===== src/rtl/riscv_mem_pkg.sv =====
// Shared constants and types for the MEM-stage load/store unit.
// Holds RV32I load/store funct3 encodings, FSM states and the counter width helper.
package riscv_mem_pkg;

  localparam logic [2:0] LB  = 3'b000;
  localparam logic [2:0] LH  = 3'b001;
  localparam logic [2:0] LW  = 3'b010;
  localparam logic [2:0] LBU = 3'b100;
  localparam logic [2:0] LHU = 3'b101;
  localparam logic [2:0] SB  = 3'b000;
  localparam logic [2:0] SH  = 3'b001;
  localparam logic [2:0] SW  = 3'b010;

  typedef enum logic [1:0] {
    StIdle,
    StReq,
    StWaitR,
    StDone
  } mem_state_e;

  // Never narrower than one bit so tiny timeouts still elaborate.
  function automatic int unsigned cnt_width(int unsigned n);
    return (n <= 2) ? 1 : $clog2(n);
  endfunction

endpackage


===== src/rtl/mem_access_unit_if.sv =====
// Data-memory req/gnt/rvalid bus; master is the load/store unit, slave is the memory.
interface mem_access_unit_if;

  logic        dmem_req;
  logic        dmem_we;
  logic [31:0] dmem_addr;
  logic [3:0]  dmem_be;
  logic [31:0] dmem_wdata;
  logic        dmem_gnt;
  logic        dmem_rvalid;
  logic [31:0] dmem_rdata;

  modport master (
    output dmem_req,
    output dmem_we,
    output dmem_addr,
    output dmem_be,
    output dmem_wdata,
    input  dmem_gnt,
    input  dmem_rvalid,
    input  dmem_rdata
  );

  modport slave (
    input  dmem_req,
    input  dmem_we,
    input  dmem_addr,
    input  dmem_be,
    input  dmem_wdata,
    output dmem_gnt,
    output dmem_rvalid,
    output dmem_rdata
  );

endinterface


===== src/rtl/load_formatter.sv =====
// Selects the addressed byte/half/word lane of a read word and sign- or zero-extends it.
module load_formatter
  import riscv_mem_pkg::*;
(
  input  logic [31:0] i_rdata,
  input  logic [1:0]  i_addr_lo,
  input  logic [2:0]  i_funct3,
  output logic [31:0] o_data
);

  logic [7:0]  w_byte;
  logic [15:0] w_half;

  always_comb begin
    w_byte = 8'(i_rdata >> {i_addr_lo, 3'b000});
    w_half = i_addr_lo[1] ? i_rdata[31:16] : i_rdata[15:0];
    o_data = '0;
    case (i_funct3)
      LB:      o_data = {{24{w_byte[7]}}, w_byte};
      LBU:     o_data = {24'h000000, w_byte};
      LH:      o_data = {{16{w_half[15]}}, w_half};
      LHU:     o_data = {16'h0000, w_half};
      LW:      o_data = i_rdata;
      default: o_data = '0;
    endcase
  end

endmodule


===== src/rtl/mem_access_unit.sv =====
// MEM-stage load/store unit: issues one bus access per instruction, stalls until it completes,
// and registers the formatted load result for the following WB cycle.
module mem_access_unit
  import riscv_mem_pkg::*;
#(
  parameter int unsigned TIMEOUT_CYCLES = 16
) (
  input  logic              i_clk,
  input  logic              i_rst,
  input  logic              i_ex_mem_valid,
  input  logic              i_ex_mem_load,
  input  logic              i_ex_mem_store,
  input  logic [2:0]        i_ex_mem_funct3,
  input  logic [31:0]       i_ex_mem_addr,
  input  logic [31:0]       i_ex_mem_store_data,
  output logic [31:0]       o_mem_read_data,
  output logic              o_mem_stall,
  output logic              o_mem_misaligned,
  output logic              o_mem_bus_error,
  mem_access_unit_if.master dmem
);

  localparam int unsigned     CntW    = cnt_width(TIMEOUT_CYCLES);
  localparam logic [CntW-1:0] CntLast = CntW'(TIMEOUT_CYCLES - 1);

  mem_state_e      r_state, w_state_d;
  logic [CntW-1:0] r_cnt;
  logic [31:0]     r_read_data;

  logic        w_is_mem, w_ld_legal, w_st_legal, w_aligned, w_pending, w_bad, w_timeout;
  logic        w_req, w_stall, w_mis, w_err, w_cnt_clr, w_capture, w_clear_rd;
  logic [3:0]  w_be;
  logic [31:0] w_wdata, w_fmt;

  always_comb begin
    w_is_mem   = i_ex_mem_valid & (i_ex_mem_load | i_ex_mem_store);
    w_ld_legal = i_ex_mem_funct3 inside {LB, LH, LW, LBU, LHU};
    w_st_legal = i_ex_mem_funct3 inside {SB, SH, SW};
    unique case (i_ex_mem_funct3[1:0])
      2'b01:   w_aligned = ~i_ex_mem_addr[0];
      2'b10:   w_aligned = (i_ex_mem_addr[1:0] == 2'b00);
      default: w_aligned = 1'b1;
    endcase
    w_pending = w_is_mem & (~i_ex_mem_load | w_ld_legal) & (~i_ex_mem_store | w_st_legal)
              & w_aligned;
    w_bad     = w_is_mem & ~w_pending;
    w_timeout = (r_cnt == CntLast);
  end

  always_comb begin
    unique case (i_ex_mem_funct3[1:0])
      2'b00: begin
        w_be    = 4'b0001 << i_ex_mem_addr[1:0];
        w_wdata = {4{i_ex_mem_store_data[7:0]}};
      end
      2'b01: begin
        w_be    = i_ex_mem_addr[1] ? 4'b1100 : 4'b0011;
        w_wdata = {2{i_ex_mem_store_data[15:0]}};
      end
      default: begin
        w_be    = 4'b1111;
        w_wdata = i_ex_mem_store_data;
      end
    endcase
  end

  load_formatter u_load_formatter (
    .i_rdata   (dmem.dmem_rdata),
    .i_addr_lo (i_ex_mem_addr[1:0]),
    .i_funct3  (i_ex_mem_funct3),
    .o_data    (w_fmt)
  );

  always_comb begin
    w_state_d  = r_state;
    w_req      = 1'b0;
    w_stall    = 1'b0;
    w_mis      = 1'b0;
    w_err      = 1'b0;
    w_cnt_clr  = 1'b0;
    w_capture  = 1'b0;
    w_clear_rd = 1'b0;
    case (r_state)
      StIdle: begin
        if (w_pending) begin
          w_req     = 1'b1;
          w_stall   = 1'b1;
          w_cnt_clr = 1'b1;
          if (dmem.dmem_gnt) w_state_d = i_ex_mem_load ? StWaitR : StDone;
          else               w_state_d = StReq;
        end else if (w_bad) begin
          w_mis      = 1'b1;
          w_clear_rd = i_ex_mem_load;
        end
      end
      StReq: begin
        w_req   = 1'b1;
        w_stall = 1'b1;
        if (dmem.dmem_gnt) begin
          w_cnt_clr = 1'b1;
          w_state_d = i_ex_mem_load ? StWaitR : StDone;
        end else if (w_timeout) begin
          w_err      = 1'b1;
          w_clear_rd = i_ex_mem_load;
          w_state_d  = StDone;
        end
      end
      StWaitR: begin
        w_stall = 1'b1;
        if (dmem.dmem_rvalid) begin
          w_capture = 1'b1;
          w_state_d = StDone;
        end else if (w_timeout) begin
          w_err      = 1'b1;
          w_clear_rd = 1'b1;
          w_state_d  = StDone;
        end
      end
      StDone:  w_state_d = StIdle;
      default: w_state_d = StIdle;
    endcase
    // The state register may still hold a mid-access state during the reset cycle.
    if (i_rst) begin
      w_req   = 1'b0;
      w_stall = 1'b0;
      w_mis   = 1'b0;
      w_err   = 1'b0;
    end
  end

  always_ff @(posedge i_clk) begin
    if (i_rst) begin
      r_state     <= StIdle;
      r_cnt       <= '0;
      r_read_data <= '0;
    end else begin
      r_state <= w_state_d;
      if (w_cnt_clr) begin
        r_cnt <= '0;
      end else if (r_state == StReq || r_state == StWaitR) begin
        r_cnt <= r_cnt + 1'b1;
      end
      if (w_capture) begin
        r_read_data <= w_fmt;
      end else if (w_clear_rd) begin
        r_read_data <= '0;
      end
    end
  end

  assign dmem.dmem_req   = w_req;
  assign dmem.dmem_we    = w_req & i_ex_mem_store;
  assign dmem.dmem_addr  = w_req ? {i_ex_mem_addr[31:2], 2'b00} : 32'h0;
  assign dmem.dmem_be    = w_req ? w_be : 4'b0000;
  assign dmem.dmem_wdata = w_req ? w_wdata : 32'h0;

  assign o_mem_read_data  = r_read_data;
  assign o_mem_stall      = w_stall;
  assign o_mem_misaligned = w_mis;
  assign o_mem_bus_error  = w_err;

endmodule


===== src/flat_wrapper.sv =====
// flat-port wrapper written by rule: the top's interface ports become plain ports
module mem_access_unit_flat import riscv_mem_pkg::*;
#(
  parameter int unsigned TIMEOUT_CYCLES = 16
)
  (i_clk, i_rst, i_ex_mem_valid, i_ex_mem_load, i_ex_mem_store, i_ex_mem_funct3, i_ex_mem_addr, i_ex_mem_store_data, o_mem_read_data, o_mem_stall, o_mem_misaligned, o_mem_bus_error, dmem_dmem_req, dmem_dmem_we, dmem_dmem_addr, dmem_dmem_be, dmem_dmem_wdata, dmem_dmem_gnt, dmem_dmem_rvalid, dmem_dmem_rdata);
  mem_access_unit_if dmem_i ();
  input  logic i_clk;
  input  logic i_rst;
  input  logic i_ex_mem_valid;
  input  logic i_ex_mem_load;
  input  logic i_ex_mem_store;
  input  logic [2:0] i_ex_mem_funct3;
  input  logic [31:0] i_ex_mem_addr;
  input  logic [31:0] i_ex_mem_store_data;
  output logic [31:0] o_mem_read_data;
  output logic o_mem_stall;
  output logic o_mem_misaligned;
  output logic o_mem_bus_error;
  output wire logic [$bits(dmem_i.dmem_req)-1:0] dmem_dmem_req;
  output wire logic [$bits(dmem_i.dmem_we)-1:0] dmem_dmem_we;
  output wire logic [$bits(dmem_i.dmem_addr)-1:0] dmem_dmem_addr;
  output wire logic [$bits(dmem_i.dmem_be)-1:0] dmem_dmem_be;
  output wire logic [$bits(dmem_i.dmem_wdata)-1:0] dmem_dmem_wdata;
  input wire logic [$bits(dmem_i.dmem_gnt)-1:0] dmem_dmem_gnt;
  input wire logic [$bits(dmem_i.dmem_rvalid)-1:0] dmem_dmem_rvalid;
  input wire logic [$bits(dmem_i.dmem_rdata)-1:0] dmem_dmem_rdata;
  assign dmem_dmem_req = dmem_i.dmem_req;
  assign dmem_dmem_we = dmem_i.dmem_we;
  assign dmem_dmem_addr = dmem_i.dmem_addr;
  assign dmem_dmem_be = dmem_i.dmem_be;
  assign dmem_dmem_wdata = dmem_i.dmem_wdata;
  assign dmem_i.dmem_gnt = dmem_dmem_gnt;
  assign dmem_i.dmem_rvalid = dmem_dmem_rvalid;
  assign dmem_i.dmem_rdata = dmem_dmem_rdata;
  mem_access_unit #(.TIMEOUT_CYCLES(TIMEOUT_CYCLES)) u_core (.i_clk(i_clk), .i_rst(i_rst), .i_ex_mem_valid(i_ex_mem_valid), .i_ex_mem_load(i_ex_mem_load), .i_ex_mem_store(i_ex_mem_store), .i_ex_mem_funct3(i_ex_mem_funct3), .i_ex_mem_addr(i_ex_mem_addr), .i_ex_mem_store_data(i_ex_mem_store_data), .o_mem_read_data(o_mem_read_data), .o_mem_stall(o_mem_stall), .o_mem_misaligned(o_mem_misaligned), .o_mem_bus_error(o_mem_bus_error), .dmem(dmem_i));
endmodule

===== config.mk =====
export PLATFORM = ihp-sg13g2
export DESIGN_NAME = mem_access_unit_flat
export DESIGN_NICKNAME = d
export VERILOG_FILES = /design/src/rtl/riscv_mem_pkg.sv /design/src/rtl/mem_access_unit_if.sv /design/src/rtl/load_formatter.sv /design/src/rtl/mem_access_unit.sv /design/src/flat_wrapper.sv
export SDC_FILE = /design/constraint.sdc
export NUM_CORES = 1
export LEC_CHECK = 0
export BUFFER_PORTS_ARGS = -buffer_cell sg13g2_buf_2
export CAP_MARGIN = 20
export CELL_PAD_IN_SITES_DETAIL_PLACEMENT = 0
export CELL_PAD_IN_SITES_GLOBAL_PLACEMENT = 2
export CORE_ASPECT_RATIO = 0.5
export CORE_UTILIZATION = 29
export CTS_BUF_LIST = sg13g2_buf_8
export DETAILED_ROUTE_END_ITERATION = 10
export PLACE_DENSITY = 0.95
export SETUP_SLACK_MARGIN = 0.02
export SLEW_MARGIN = 15
export SYNTH_ARGS = -nofsm -noshare
export SYNTH_HDL_FRONTEND = slang
export SYNTH_SLANG_ARGS = --single-unit

===== constraint.sdc =====
create_clock -name i_clk -period 2.4 [get_ports i_clk]
set_input_delay 0.24 -clock i_clk [delete_from_list [all_inputs] [get_ports i_clk]]
set_output_delay 0.24 -clock i_clk [all_outputs]
set_load 0.1 [all_outputs]

==> results.ini <==
[outcome]
status=complete, no violations

[critical_path]
path_common_cell=buf_1
rr_endpoint=u_core.o_mem_read_data[11]
criticalPathCategory=in -> out
worstPathMaxFanout=8
max_stage_delay_ns=0.20
cp_data_arrival_time_ns=1.73
crit-reg2reg-launch=u_core.r_state[0]
slowest_stage=a221oi_1
reg2reg_depth=8
critPathCaptureType=output port
ff2ff_setup_slack_ns=0.89
startpoint=i_ex_mem_funct3[0]
cp_cell_sequence=buf_2 > a221oi_1 > nor2_2 > o21ai_1 > nand2_1 > inv_2 > buf_1 > buf_1 > buf_1 > and2_1 > buf_16
cp_data_required_time_ns=2.16
startpoint_type=primary input

[timing]
slew_violations=0
setup_tns_ns=0
rsz0062_at_grt=false
fin_crit_sh_pct=82.1
setup_viol=0
tightest_slew_ns=0.363
period_needed_ns=1.97
hold_ws_ns=0.293
finClkSkew_ns=0.00407
maxSlewHeadroom_pct=85.5
drv_fanout=0
fmax_ghz=0.508
finalHoldViolCount=0

[floorplanning]
io_pins=211
start_util_pct=30.6
rows=25
die_w_um=234
dieArea_um2=31500
coreArea_um2=18800
tap_cells=0
die_h_um=135

[route]
vias=3557
dr.first_iter.drc_count=207
wl_per_cell_um=28.0
routed_via_density=5.34
route.detailed.drc=0
firstDrtPassIters=4
metal2_length_um=10200
wl_metal4_um=348
metal3_length_um=8110
drt.antenna.violating_nets=0
routed_wirelength_um=18700

[global_routing]
grt_pass1_wl_um=27100
grt_max_degree=9
grt_util_all_layers_pct=7.57
grt_overflow=0
grt_pass1_vias=3702
antenna_found_initial=0

[pwr]
power.share.sequential_pct=46.3
p_sw_share_pct=28.8
power.switching_mw=0.550
vdd_ir_drop_max_v=0.00233
p_comb_share_pct=29.8
p_int_mw=1.36
power_density_nw_per_um2=218
leakage_nw=699
clock_power_share_pct=23.8

[yosys]
synthCells=412
ys_types=33
synth.area.top_cells=dfrbpq_1 32%, a21oi_1 11%, and2_1 8.2%
ys_warn_count=1
syn-mean-instance-area_um2=14.0
synthesis.area_um2=5750
ys_seq_area_share_pct=32.4
synth_top_cell_by_area=dfrbpq_1
synth_seq_cells=38
yosysTopAreaCellShare_pct=32.4

[place]
dp.cells=655
place.gp.congestion=0.505
placed_cell_area_um2=8510
dp_hpwl_um=16300
placement.io_buffers=208

[cts]
cts-resized-gates=0
cts.clk_slew.worst_paths_ns=0.03
cts_setup_buffers=0
cts_max_level=3
cts_buffer_depth=2
hold_buffers=0
cts_tree=built
clock_latency_ns=0.17
clock-sinks=38
numCtsBuffers=9
clock-root-buffer=buf_8

[layout]
fin_cells=666
insertedDiodeCount=0
area_growth_pct=51.9
drive_gt1_share_pct=33.2
nNetsFinal=772
final_area_um2=8740

[hold_path]
min_path_type=reg -> reg
hp-start=u_core.o_mem_read_data[7]
hold_end=u_core.o_mem_read_data[7]
hold_depth=2

[run]
maxCapViolCount=0

==> critical path, delay by kind of cell <==
kind                   cells  cell delay, ns
buffers and inverters      6            0.73
AO/OA/AOI/OAI              2            0.31
AND/OR/NAND/NOR            3            0.43
==> worst max path at each step <==
stage | endpoint | slack, ns | depth (start not counted)
final | dmem_dmem_addr[10] | 0.43 | 11
after detailed placement | dmem_dmem_addr[10] | 0.43 | 11
after global placement | dmem_dmem_addr[26] | 0.52 | 11
after CTS | dmem_dmem_addr[10] | 0.42 | 11
after floorplan | dmem_dmem_wdata[12] | 0.60 | 8
after global routing | dmem_dmem_addr[10] | 0.25 | 11
==> synth_stat cells, drive strengths merged <==
master / instances
a21oi: 67
and2: 52
nand2: 49
buf: 44
dfrbpq: 38
a21o: 34
nor2: 26
mux2: 20
a22oi: 16
o21ai: 12
nand2b: 10
nor2b: 10
nand3: 5
or2: 5
inv: 4
nor3: 4
a221oi: 3
and3: 2
nand3b: 2
nor4: 2
xnor2: 2
xor2: 2
and4: 1
tiehi: 1
tielo: 1
==> cell families (layout without fill, tap and decap cells) <==
group,after synthesis,count (layout),share of synthesized area (%)
other cells,2,40,0.252
compound gates,132,132,23.8
simple gates,168,168,24.9
mux,20,20,6.31
flops,38,38,32.4
xor+xnor,4,4,1.01
buf+inv,48,264,11.4
==> power groups by stage <==
stage | combinational [mW] | sequential (mW) | clock, mW
finish | 0.569 | 0.884 | 0.454
global route | 0.605 | 0.885 | 0.495
CTS | 0.570 | 0.884 | 0.469
detailed placement | 0.569 | 0.892 | 0
global placement | 0.566 | 0.892 | 0
floorplan | 0.367 | 0.922 | 0
==> per-layer routing <==
metal	share of wire, %	vias up	track usage, %
Metal1	-	1892	-
Metal2	55	1613	19.3
Metal3	43	52	11.8
Metal4	1.9	0	0.100
Metal5	0	-	0
==> registers in the layout, indices dropped and copies added, names as in the netlist <==
| register | flops |
|---|---|
| u_core.o_mem_read_data | 32 |
| u_core.r_cnt | 4 |
| u_core.r_state | 2 |
==> cell type report <==
| class | count | area (µm²) |
|---|---|---|
| Clock buffer | 9 | 212 |
| Clock inverter | 2 | 10.9 |
| Fill cell | 1156 | 10000 |
| Inverter | 4 | 23.6 |
| Multi-Input combinational cell | 324 | 3220 |
| Sequential cell | 38 | 1860 |
| Tie cell | 40 | 290 |
| Timing Repair Buffer | 249 | 3120 |
==> stage by stage <==
stage	util, %	setup WS [ns]	power, mW
CTS	46.5	0.422	1.92
finish	46.5	0.431	1.91
detailed placement	45.3	0.428	1.46
global route	46.5	0.247	1.98
floorplan	-	0.595	1.29
global placement	45.3	0.522	1.46
==> cells in the final DEF, fill, tap and decap left out <==
master	instances
buf_2	181
inv_2	1
or2_1	5
a21o_1	34
tielo	2
buf_8	11
nor2b_2	1
inv_1	5
nor4_1	1
a21oi_1	67
nand2b_1	10
nand3_1	5
nand3b_1	2
a22oi_1	16
o21ai_1	12
dfrbpq_1	38
buf_16	25
tiehi	38
nor4_2	1
and3_1	2
and2_1	52
buf_1	41
a221oi_1	3
and4_1	1
nor2b_1	9
nor2_2	1
xnor2_1	2
nor2_1	25
nor3_1	4
nand2_1	49
xor2_1	2
mux2_1	20
Note: power is estimated with default switching activity, not from simulation.
